==> src/rtl/led_vu_meter.sv <==
// Stereo VU bar-graph: peak magnitude, log-scale level, peak hold and
// timed one-segment-per-tick decay onto an 8-LED bar.
module led_vu_meter #(
    parameter int DECAY_TICKS = 2500000,
    parameter int HOLD_TICKS  = 10
) (
    input  logic               clk,
    input  logic               rst,
    input  logic               valid,
    input  logic signed [15:0] lft_out,
    input  logic signed [15:0] rht_out,
    output logic [7:0]         LED
);

    localparam int CW = $clog2(DECAY_TICKS);
    localparam int HW = $clog2(HOLD_TICKS + 1);

    localparam logic [1:0] S_IDLE  = 2'd0;
    localparam logic [1:0] S_HOLD  = 2'd1;
    localparam logic [1:0] S_DECAY = 2'd2;

    logic [14:0]   mag_q, mag_d;
    logic          v2_q, v2_d;
    logic [CW-1:0] cnt_q, cnt_d;
    logic [1:0]    state_q, state_d;
    logic [3:0]    pk_q, pk_d;
    logic [HW-1:0] hold_q, hold_d;
    logic [7:0]    led_q, led_d;

    logic [14:0] abs_l, abs_r;
    logic [3:0]  level;
    logic        tick;
    logic        upd;

    // |-32768| is the only value that does not fit in 15 bits
    function automatic logic [14:0] mag15(input logic signed [15:0] x);
        logic [15:0] a;
        a = x[15] ? 16'(-x) : 16'(x);
        return a[15] ? 15'h7FFF : a[14:0];
    endfunction

    assign abs_l = mag15(lft_out);
    assign abs_r = mag15(rht_out);
    assign tick  = (cnt_q == CW'(DECAY_TICKS - 1));

    always_comb begin
        mag_d = mag_q;
        if (valid) begin
            mag_d = (abs_l > abs_r) ? abs_l : abs_r;
        end
        v2_d  = valid;
        cnt_d = tick ? '0 : cnt_q + CW'(1);
    end

    always_comb begin
        level = 4'd0;
        for (int k = 0; k < 8; k++) begin
            if (mag_q >= (15'd128 << k)) begin
                level = level + 4'd1;
            end
        end
    end

    // A qualifying update wins over a coincident tick
    always_comb begin
        state_d = state_q;
        pk_d    = pk_q;
        hold_d  = hold_q;
        upd     = v2_q && (level >= pk_q) && (level != 4'd0);
        if (upd) begin
            pk_d    = level;
            hold_d  = HW'(HOLD_TICKS);
            state_d = S_HOLD;
        end else if (tick) begin
            case (state_q)
                S_HOLD: begin
                    if (hold_q <= HW'(1)) begin
                        state_d = S_DECAY;
                    end else begin
                        hold_d = hold_q - HW'(1);
                    end
                end
                S_DECAY: begin
                    if (pk_q <= 4'd1) begin
                        pk_d    = 4'd0;
                        state_d = S_IDLE;
                    end else begin
                        pk_d = pk_q - 4'd1;
                    end
                end
                default: begin
                end
            endcase
        end
    end

    always_comb begin
        led_d = 8'h00;
        for (int i = 0; i < 8; i++) begin
            led_d[i] = (pk_q > 4'(i));
        end
    end

    always_ff @(posedge clk) begin
        if (rst) begin
            mag_q   <= '0;
            v2_q    <= 1'b0;
            cnt_q   <= '0;
            state_q <= S_IDLE;
            pk_q    <= 4'd0;
            hold_q  <= '0;
            led_q   <= 8'h00;
        end else begin
            mag_q   <= mag_d;
            v2_q    <= v2_d;
            cnt_q   <= cnt_d;
            state_q <= state_d;
            pk_q    <= pk_d;
            hold_q  <= hold_d;
            led_q   <= led_d;
        end
    end

    assign LED = led_q;

endmodule
==> config.mk <==
export PLATFORM = ihp-sg13g2
export DESIGN_NAME = led_vu_meter
export DESIGN_NICKNAME = d
export VERILOG_FILES = /design/src/rtl/led_vu_meter.sv
export SDC_FILE = /design/constraint.sdc
export NUM_CORES = 1
export LEC_CHECK = 0
export BUFFER_PORTS_ARGS = -buffer_cell sg13g2_buf_2
export CAP_MARGIN = 10
export CORE_UTILIZATION = 55
export CTS_BUF_LIST = sg13g2_buf_8 sg13g2_buf_16
export CTS_CLUSTER_SIZE = 8
export DETAILED_ROUTE_END_ITERATION = 8
export GPL_ROUTABILITY_DRIVEN = 0
export PLACE_DENSITY = 0.89
export SYNTH_ARGS = -nofsm -noshare
export SYNTH_HDL_FRONTEND = slang
export SYNTH_SLANG_ARGS = --single-unit
==> constraint.sdc <==
create_clock -name clk -period 2.3 [get_ports clk]
set_clock_uncertainty 0.1 [all_clocks]
set_input_delay 0.23 -clock clk [delete_from_list [all_inputs] [get_ports clk]]
set_output_delay 0.23 -clock clk [all_outputs]
set_load 0.005 [all_outputs]
# ---- After elaboration in Yosys (flattened, before gate mapping)
# Cells that the tools add are included.
dict set report word_totals {
  regBits 56
  word_cells 91
  inputBits 35
}
dict set report op_classes {
  n_bitwise 1
  order_cmp 20
  n_addsub 12
  n_reduce_logical 15
  mux 26
  eq_ne 8
}
# op count
set op_table {}
lappend op_table {{$mux 4} 15}
lappend op_table {{$mux 15} 3}
lappend op_table {{$mux 16} 2}
lappend op_table {{$neg 16->16} 2}
lappend op_table {{$add 4x1->4 const B} 7}
lappend op_table {{$add 22x1->22 const B} 1}
lappend op_table {{$eq 22x22->1 const B} 1}
lappend op_table {{$gt 4x3->1 const B} 4}
lappend op_table {{$ge 15x10->1 const B} 1}
lappend op_table {{$ge 15x11->1 const B} 1}
lappend op_table {{$ge 15x12->1 const B} 1}
lappend op_table {{$ge 15x13->1 const B} 1}
lappend op_table {{$ge 15x14->1 const B} 1}
lappend op_table {{$ge 15x15->1 const B} 1}
lappend op_table {{$ge 15x8->1 const B} 1}
lappend op_table {{$ge 15x9->1 const B} 1}
lappend op_table {{$gt 15x15->1} 1}
lappend op_table {{$gt 4x1->1 const B} 2}
lappend op_table {{$gt 4x2->1 const B} 2}
lappend op_table {{$le 4x1->1 const B} 2}
lappend op_table {{$reduce_and 4->1} 2}
lappend op_table {{$reduce_bool 2->1} 4}
lappend op_table {{$sub 4x1->4 const B} 2}
lappend op_table {{$ne 2x2->1 const B} 3}
lappend op_table {{14 further kinds} 21}

# ---- Longest topological paths before layout
# Gate-level depths: netlist (run 1).
dict set report depth {
  depth_word 21
  ltp_mapped 15
  mapped_depth_nobuf 11
}

# ---- Worst setup path before layout (run 1)
# OpenSTA, ideal clock, no wires.
dict set report synth_path {
  kind {input to register}
  from {input rht_out[3]}
  to {register mag_q[12]}
  stages 13
  arrival_time_ns 1.969
  setup_slack_ns 0.108
  path_cell_list {buf_4 or4_1 nor4_1 mux2_1 a221oi_1 a21o_1 o21ai_1 o21ai_1 a22oi_1 a221oi_1 buf_4 mux2_2 a21oi_2}
}
dict set report synth_between {
  elab_chain_cells 5
}
# item line
set synth_rtl {}
lappend synth_rtl {{start: declaration} 11} ;# input logic signed [15:0] rht_out,
lappend synth_rtl {{$neg 16->16} 38} ;# a = x[15] ? 16'(-x) : 16'(x);
lappend synth_rtl {{$mux 16 *} 38}
lappend synth_rtl {{$mux 15 *} 39} ;# return a[15] ? 15'h7FFF : a[14:0];
lappend synth_rtl {{$gt 15x15->1} 49} ;# mag_d = (abs_l > abs_r) ? abs_l : abs_r;
lappend synth_rtl {{$mux 15 *} 49}
lappend synth_rtl {{end signal: assignment} 114} ;# mag_q <= mag_d;
lappend synth_rtl {{end: declaration} 22} ;# logic [14:0] mag_q, mag_d;
# Mark *: on every way between the ends. The rest lies on a longest branch, timed or not.
# A chain may end at the register's enable or synchronous reset.

# ---- Final worst setup path (run 1)
dict set report layout_path {
  from {input rht_out[1]}
  to {register mag_q[8]}
}
# Same word-level chain as after synthesis.

==> results of run 1 <==
-- synth_stat cells, drive strengths merged, types with 11 or more instances --
| cell | number |
|---|---|
| nand2b | 12 |
| nor2b | 14 |
| a221oi | 14 |
| buf | 50 |
| o21ai | 56 |
| xor2 | 18 |
| nor4 | 17 |
| a21oi | 44 |
| nor3 | 20 |
| nand2 | 40 |
| dfrbpq | 49 |
| and2 | 11 |
| inv | 30 |
| a21o | 12 |
| or2 | 16 |
| nor2 | 65 |
| mux2 | 17 |
| nand3 | 27 |
| xnor2 | 19 |
-- worst max-delay path, cell delays in order --
cell and delay, ns:
buf_2 0.08, or3_1 0.20, buf_1 0.13, nor4_1 0.18, mux2_1 0.21, nand2_1 0.07, xor2_1 0.13, nand4_1 0.15
a21oi_2 0.11, a22oi_1 0.08, a221oi_1 0.18, buf_4 0.17, mux2_1 0.19, a21oi_2 0.07
-- report_power, final --
part | internal (mW) | total [mW] | switching [mW]
Combinational | 0.161 | 0.375 | 0.214
Clock | 0.297 | 0.507 | 0.210
Sequential | 1.20 | 1.21 | 0.0166
Total | 1.65 | 2.10 | 0.440
-- how the worst min path moves through the flow --
| stage | from | end | slack, ns | cells past startpoint |
|---|---|---|---|---|
| CTS | rst | pk_q[0] | 0.11 | 2 |
| finish | rst | pk_q[0] | 0.12 | 2 |
| global placement | hold_q[0] | hold_q[0] | 0.18 | 2 |
| global route | rst | pk_q[0] | 0.12 | 2 |
| detailed placement | hold_q[0] | hold_q[0] | 0.19 | 2 |
| floorplan | hold_q[0] | hold_q[0] | 0.17 | 2 |
-- layer usage --
layer	vias up	GRT usage, %	wire (microns)
Metal5	-	0	6
Metal2	1905	24.3	8190
Metal4	2	0.505	1180
Metal1	2213	-	-
Metal3	217	9.82	4870
-- flip-flops by register name, indices dropped and copies added, names as in the netlist --
register and count:
state_q 2, cnt_q 22, pk_q 4, mag_q 8, hold_q 4, v2_q 1
LED 8
-- what timing repair did --
action	CTS	global route
gates resized for setup	0	8
setup buffers	0	7
setup endpoints to repair	0	9
-- cell families after synthesis --
group	count (synthesis)	synth area share, %
AND/OR/NAND/NOR	253	30.1
AO/OA/AOI/OAI	135	18.0
buffers and inverters	81	9.76
flip-flops	49	31.0
XOR/XNOR	37	6.94
multiplexers	17	4.03
other	1	0.0938
-- metrics by stage --
step	worst slack, ns	std cells
after floorplan	0.108	621
after CTS	0.0407	690
final	0.0766	697
after global placement	0.0187	674
after detailed placement	-0.144	674
after global routing	-0.00772	697
-- final cells by class --
type                    count  area, sq um  area share [%]
inverters                  30          165            1.90
flip-flops and latches     49         2400            27.7
repair buffers            111          902            10.4
clock inverters             7         38.1           0.439
multi-input cells         442         4600            53.0
clock buffers               9          212            2.45
tie cells                  49          356            4.10
==> impl_metrics.json, run 1 <==
{
  "status": "finished, final reports clean",
  "reg2reg_depth": 11,
  "grt_max_degree": 9,
  "cts_sinks": 49,
  "nNetsFinal": 727,
  "crit_arrival_ns": 2.18,
  "ys_warn_count": 1,
  "cts_root_buffer": "buf_8",
  "power_mw": 2.10,
  "ys_seq_area_share_pct": 31.0,
  "numCtsBuffers": 9,
  "tritoncts": "done",
  "nWellTaps": 0,
  "clk_latency_ns": 0.17,
  "fillers": 732,
  "slew_violations": 0,
  "yosys_register_bits": 49,
  "drive_above_1_share_pct": 12.1,
  "maxCapViolCount": 0,
  "power.static_leakage_nw": 364,
  "ys_top_cells_by_area": "dfrbpq_1, o21ai_1, nor2_1",
  "clock_path_buffers": 2,
  "worstSetupStartpointType": "primary input",
  "r2r_end": "cnt_q[21]",
  "relSlewSlack_pct": 88.8,
  "dr.first_iter.drc_count": 445,
  "synth_area_sq_um": 7730,
  "placedInstanceArea_sq_um": 8340,
  "max_slew.worst_pin.slew_ns": 0.281,
  "peakVddDrop_mv": 4.53,
  "die_y_microns": 154,
  "worstPathRequired_ns": 2.25,
  "vias": 4337,
  "final.period_utilization_pct": 96.7,
  "synth_top_area_share_pct": 31.0,
  "avgSynthCellArea_sq_um": 13.5,
  "hold_ws_ns": 0.116,
  "setup_viol": 0,
  "initial_core_util_pct": 55.9,
  "antenna_found_initial": 0,
  "grt_overflow": 0,
  "drt_first_pass_iters": 5,
  "cts_hold_buf": 0,
  "vias_per_cell": 6.22,
  "die-area_sq_um": 23600,
  "worst-setup-path-type": "in -> reg",
  "drv_fanout": 0,
  "crit_start": "rht_out[1]",
  "drt-wirelength-per-cell_microns": 20.5,
  "cp_max_fo": 7,
  "antennaDiodeCount": 0,
  "synth-main-ff-cell": "dfrbpq_1",
  "die_w_microns": 154,
  "final_cell_area_sq_um": 8670,
  "groute.usage.overall_pct": 8.19,
  "htree_levels": 3,
  "layout_common_cells": "nor2_1, buf_1, o21ai_1",
  "cp-endpoint": "mag_q[8]",
  "fmax_mhz": 450,
  "worstSetupEndpointType": "flop",
  "wl_microns": 14300,
  "grt_first_pass_wirelength_microns": 23200,
  "ant_nets": 0,
  "post-route-util_pct": 62.7,
  "rows": 31,
  "clk_pin_slew_ns": 0.03,
  "num_io_pins": 43,
  "worst-r2r-setup-slack_ns": 0.16,
  "finalHoldViolations": 0,
  "dp_hpwl_microns": 11600,
  "power_density_nw_per_um2": 242,
  "core_area_sq_um": 13800,
  "yosysUniqueCellTypes": 38,
  "r2r-start": "cnt_q[0]",
  "portBuffers": 42,
  "syn_inst": 573,
  "grt_pass1_vias": 3990,
  "hp-class": "in -> reg",
  "area_growth_pct": 12.2,
  "drc_errors": 0,
  "final_common_cell": "nor2_1",
  "setup_tns_ns": 0,
  "yosysTopAreaCell": "dfrbpq_1",
  "period_minus_slack_ns": 2.22
}
Note: power is estimated with default switching activity, not from simulation.
==> run 2, diff against run 1 <==
==> constraint.sdc (replaced) <==
create_clock -name clk -period 1.91 [get_ports clk]
set_clock_uncertainty 0.1 [all_clocks]
set_input_delay 0.191 -clock clk [delete_from_list [all_inputs] [get_ports clk]]
set_output_delay 0.191 -clock clk [all_outputs]
set_load 0.005 [all_outputs]
==> run 2 against run 1 <==
  * The flow now finishes with violations (negative setup slack)
  * Largest power group unchanged
  * Count of clock-buffer cells in the layout unchanged
  * Combinational power increased by 41%
  * Non-clock buffer count increased by 127
  * Sequential share of layout area decreased by 3.3 points
  * Worst setup slack got worse by 0.34 ns
  * Critical path depth unchanged
  * Register-to-register slack got worse by 0.05 ns
  * Utilization increased by 8.6 points
  * Hold slack got worse by 0.025 ns
  * Largest cell class unchanged
  * Clock power increased by 20%
  * Cell area increased by 14%
==> impl_metrics.json, run 2 (synthesis gave the netlist of run 1 again) <==
{
  "status": "finished, violations left",
  "violations": "negative setup slack",
  "crit_chain": "buf_2 -> nor4_2 -> nand3_1 -> buf_1 -> or2_1 -> and2_1 -> a22oi_1 -> nand4_1 -> a21oi_1 -> a22oi_1 -> a221oi_1 -> buf_4 -> mux2_2 -> a21oi_2",
  "nNetsFinal": 854,
  "initial_core_util_pct": 55.9,
  "dp_hpwl_microns": 13200,
  "cp_max_fo": 7,
  "fillers": 655,
  "numCtsBuffers": 9,
  "drt-wirelength-per-cell_microns": 20.1,
  "worstSetupStartpointType": "primary input",
  "die_w_microns": 154,
  "groute.usage.overall_pct": 9.49,
  "power_density_nw_per_um2": 263,
  "drv_fanout": 0,
  "vias": 4890,
  "regMostFlops": "cnt_q",
  "portBuffers": 42,
  "grt_max_degree": 9,
  "instances_no_fill": 824,
  "period_minus_slack_ns": 2.17,
  "grt_pass1_vias": 4472,
  "wl_microns": 16500,
  "die-area_sq_um": 23600,
  "dr.first_iter.drc_count": 410,
  "pwr-share-seq_pct": 56.3,
  "hp-class": "in -> reg",
  "htree_levels": 3,
  "regArea_sq_um": 2410,
  "ant_nets": 0,
  "tritoncts": "done",
  "relSlewSlack_pct": 88.5,
  "cp_num_cells": 14,
  "max_slew.worst_pin.slew_ns": 0.287,
  "clkPwrFrac_pct": 23.4,
  "worstPathRequired_ns": 1.86,
  "power.static_leakage_nw": 308,
  "setup_viol": 7,
  "fmax_mhz": 460,
  "clk_pin_slew_ns": 0.03,
  "p_int_mw": 2.04,
  "rows": 31,
  "worst-setup-path-type": "in -> reg",
  "worst_slack_ns": -0.264,
  "crit_top_cell": "a22oi_1",
  "cp.buffers_inverters": 3,
  "slowest_stage": "nor4_2",
  "reg2reg_depth": 11,
  "final_common_cell": "buf_1",
  "die_y_microns": 154,
  "maxCapViolCount": 0,
  "critPathMaxStageDelay_ns": 0.22,
  "cts_sinks": 49,
  "peakVddDrop_mv": 6.18,
  "finalHoldViolations": 0,
  "drt_first_pass_iters": 5,
  "crit_arrival_ns": 2.13,
  "rsz0062_at_grt": "true",
  "nWellTaps": 0,
  "p_sw_uw": 553,
  "p_sw_share_pct": 21.3,
  "setup_tns_ns": -1.77,
  "core_area_sq_um": 13800,
  "area_growth_pct": 27.6,
  "multi_input_area_sq_um": 4720,
  "antenna_found_initial": 0,
  "clk_latency_ns": 0.17,
  "placedInstanceArea_sq_um": 9210,
  "drive_above_1_share_pct": 14.9,
  "final.period_utilization_pct": 114,
  "final_cell_area_sq_um": 9870,
  "antennaDiodeCount": 0,
  "slew_violations": 0,
  "cp_top_family": "simple AND/OR/NAND/NOR gates",
  "cts_root_buffer": "buf_8",
  "num_io_pins": 43,
  "largest_reg_flops": 22,
  "whs_path_depth": 2,
  "vias_per_cell": 5.93,
  "grt_overflow": 0,
  "dp.cells": 781,
  "layout_common_cells": "buf_1, nor2_1, buf_2, o21ai_1, tiehi",
  "clock_path_buffers": 2,
  "worstSetupEndpointType": "flop",
  "drc_errors": 0,
  "grt_first_pass_wirelength_microns": 26900,
  "combPwrFrac_pct": 20.4
}
[run 2: changes by cell type in the layout (fill, tap and decap cells not counted), sizes merged]
cell  change
buf     +127
[run 2: path summary, 6_finish.rpt]
path	from	end	slack, ns
worst max register to register	cnt_q[0]	cnt_q[21]	0.11
worst min register to register	cnt_q[0]	cnt_q[0]	0.18
worst max-delay path	lft_out[3]	mag_q[12]	-0.26
worst min-delay path	rst	pk_q[0]	0.09
[run 2: layout make-up]
class                      instances  share of cell area (%)
multi-input combinational        442                    47.9
sequential                        49                    24.4
timing repair buffer             238                    19.9
tie                               49                    3.60
clock buffer                       9                    2.15
inverter                          30                    1.67
clock inverter                     7                   0.386
[run 2: through the flow]
stage / power (mW) / setup WS (ns) / hold WS (ns) / utilization [%]
floorplan: 1.82 / -0.175 / 0.158 / -
global placement: 1.94 / -0.266 / 0.167 / 66.5
detailed placement: 1.97 / -0.436 / 0.175 / 66.5
CTS: 2.59 / -0.184 / 0.0896 / 69.5
global route: 2.70 / -0.368 / 0.100 / 71.3
finish: 2.60 / -0.264 / 0.0910 / 71.3
[run 2: power groups by stage]
stage	clock network, mW	logic, mW	registers, mW
5_1_grt	0.658	0.583	1.46
2_1_floorplan	0	0.349	1.47
3_5_place_dp	0	0.493	1.47
4_1_cts	0.617	0.507	1.46
3_3_place_gp	0	0.469	1.47
6_report	0.606	0.529	1.46
[run 2: layer usage]
metal	GRT usage (%)	share of wire [%]	wire length (microns)	up-vias
Metal3	10.6	32	5350	271
Metal5	0	0	0	-
Metal4	0.642	9.2	1520	0
Metal1	-	-	-	2473
Metal2	29.2	58	9660	2146
[run 2: repair_timing]
action | CTS | global route
pin swaps | 13 | 32
setup buffers | 9 | 19
setup endpoints to repair | 8 | 16
hold buffers | 0 | 0
gates resized for setup | 12 | 18
==> run 3, diff against run 2 <==
--- a/config.mk
+++ b/config.mk
@@ -13,6 +13,8 @@
 export DETAILED_ROUTE_END_ITERATION = 8
 export GPL_ROUTABILITY_DRIVEN = 0
 export PLACE_DENSITY = 0.89
+export RECOVER_POWER = 50
 export SYNTH_ARGS = -nofsm -noshare
 export SYNTH_HDL_FRONTEND = slang
 export SYNTH_SLANG_ARGS = --single-unit
+export TNS_END_PERCENT = 5
==> run 3 against run 2 <==
  * The run still ends with negative setup slack unresolved
  * Count of clock-buffer cells in the layout unchanged
  * Sequential share of layout area rose by 0.61 points
  * Register-to-register slack lost 0.10 ns
  * Clock power hardly changed
  * Fmax down 0.79%
  * Critical path type unchanged
==> impl_metrics.json, run 3 (synthesis gave the netlist of run 1 again) <==
{
  "status": "finished, violations left",
  "violations": "negative setup slack",
  "groute.usage.overall_pct": 9.23,
  "ant_nets": 0,
  "vias": 4796,
  "max_slew.worst_pin.slew_ns": 0.249,
  "finalHoldViolations": 0,
  "largest_reg_flops": 22,
  "metal3_length_microns": 5200,
  "critPathMaxStageDelay_ns": 0.26,
  "period_minus_slack_ns": 2.19,
  "drv_fanout": 0,
  "rsz0062_at_grt": "true",
  "grt_max_degree": 9,
  "worstSetupEndpointType": "flop",
  "grt_first_pass_wirelength_microns": 26300,
  "pre_cts_ws_ns": -0.409,
  "setup_viol": 7,
  "portBuffers": 42,
  "grt_pass1_vias": 4472,
  "wl_metal4_microns": 1270,
  "regMostFlops": "cnt_q",
  "numCtsBuffers": 9,
  "cp_max_fo": 7,
  "vias_per_cell": 5.94,
  "fmax_mhz": 456,
  "slowest_stage": "or4_1",
  "core_area_sq_um": 13800,
  "r2r-start": "cnt_q[20]",
  "peakVddDrop_mv": 6.11,
  "grt_overflow": 0,
  "nWellTaps": 0,
  "clk_latency_ns": 0.17,
  "htree_levels": 3,
  "worstSetupStartpointType": "primary input",
  "cp_top_family": "compound AO/OA/AOI/OAI gates",
  "die_y_microns": 154,
  "layout_common_cells": "buf_1, nor2_1, o21ai_1, dfrbpq_1, tiehi",
  "slew_violations": 0,
  "crit_chain": "buf_16 -> or4_1 -> nor4_2 -> mux2_1 -> a221oi_1 -> a21o_1 -> o21ai_1 -> o21ai_1 -> a22oi_1 -> a221oi_1 -> buf_4 -> mux2_2 -> a21oi_2",
  "drt-wirelength-per-cell_microns": 19.3,
  "nNetsFinal": 838,
  "worstPathRequired_ns": 1.86,
  "die-area_sq_um": 23600,
  "worst_slack_ns": -0.282,
  "cp.buffers_inverters": 2,
  "cts_hold_buf": 0,
  "cts_root_buffer": "buf_8",
  "rows": 31,
  "dr.first_iter.drc_count": 493,
  "worst-setup-path-type": "in -> reg",
  "wl_microns": 15600,
  "relSlewSlack_pct": 90.1,
  "drt_first_pass_iters": 5,
  "crit_arrival_ns": 2.14,
  "dp_hpwl_microns": 12900,
  "hp-class": "in -> reg",
  "fillers": 688,
  "cts_sinks": 49,
  "clock_path_buffers": 2,
  "power.static_leakage_nw": 318,
  "final.period_utilization_pct": 115,
  "initial_core_util_pct": 55.9,
  "power_density_nw_per_um2": 268,
  "crit_start": "rht_out[3]",
  "antenna_found_initial": 0,
  "area_growth_pct": 24.2,
  "setup_tns_ns": -1.86,
  "drive_above_1_share_pct": 10.4,
  "tritoncts": "done",
  "die_w_microns": 154,
  "antennaDiodeCount": 0,
  "clk_pin_slew_ns": 0.03,
  "maxCapViolCount": 0,
  "final_common_cell": "buf_1",
  "drc_errors": 0,
  "hold_start": "valid",
  "wl_metal2_microns": 9090,
  "num_io_pins": 43
}
==> run 3: path summary, 6_finish.rpt <==
path,endpoint,slack [ns],cells past startpoint
setup / recovery,mag_q[12],-0.28,13
setup reg to reg,pk_q[2],0.01,10
hold / removal,v2_q,0.11,2
hold reg to reg,hold_q[0],0.21,2
==> run 3: power breakdown <==
group | internal (mW) | switching [mW] | total [mW]
combinational | 0.238 | 0.276 | 0.515
clock | 0.357 | 0.246 | 0.604
sequential | 1.44 | 0.0173 | 1.46
total | 2.04 | 0.540 | 2.58
==> run 3: routing by layer <==
layer	track usage [%]	share of wire, %	vias up
Metal5	0	0	-
Metal4	0.194	8.2	0
Metal2	28.6	58	2115
Metal3	10.5	33	245
Metal1	-	-	2436
==> run 3: final cells by class <==
class | count | area [sq um] | area share (%)
Sequential cell | 49 | 2400 | 25.0
Clock inverter | 7 | 38.1 | 0.397
Inverter | 30 | 165 | 1.72
Timing Repair Buffer | 222 | 1820 | 18.9
Clock buffer | 9 | 212 | 2.21
Multi-Input combinational cell | 442 | 4620 | 48.1
Tie cell | 49 | 356 | 3.70
==> run 3: per-stage QoR <==
step	total power [mW]	hold WS (ns)	utilization (%)	std cells	instance area [sq um]
6_report	2.58	0.111	69.4	808	9610
5_1_grt	2.69	0.104	69.4	808	9610
4_1_cts	2.57	0.107	68.8	805	9520
3_5_place_dp	1.97	0.198	66.9	789	9250
3_3_place_gp	1.94	0.183	66.9	789	9250
2_1_floorplan	1.81	0.173	-	621	8120
==> run 3: repair_timing <==
item / 4_1_cts / 5_1_grt
setup endpoints to repair: 8 / 17
pin swaps: 0 / 12
setup buffers: 0 / 3
gates resized for setup: 2 / 9
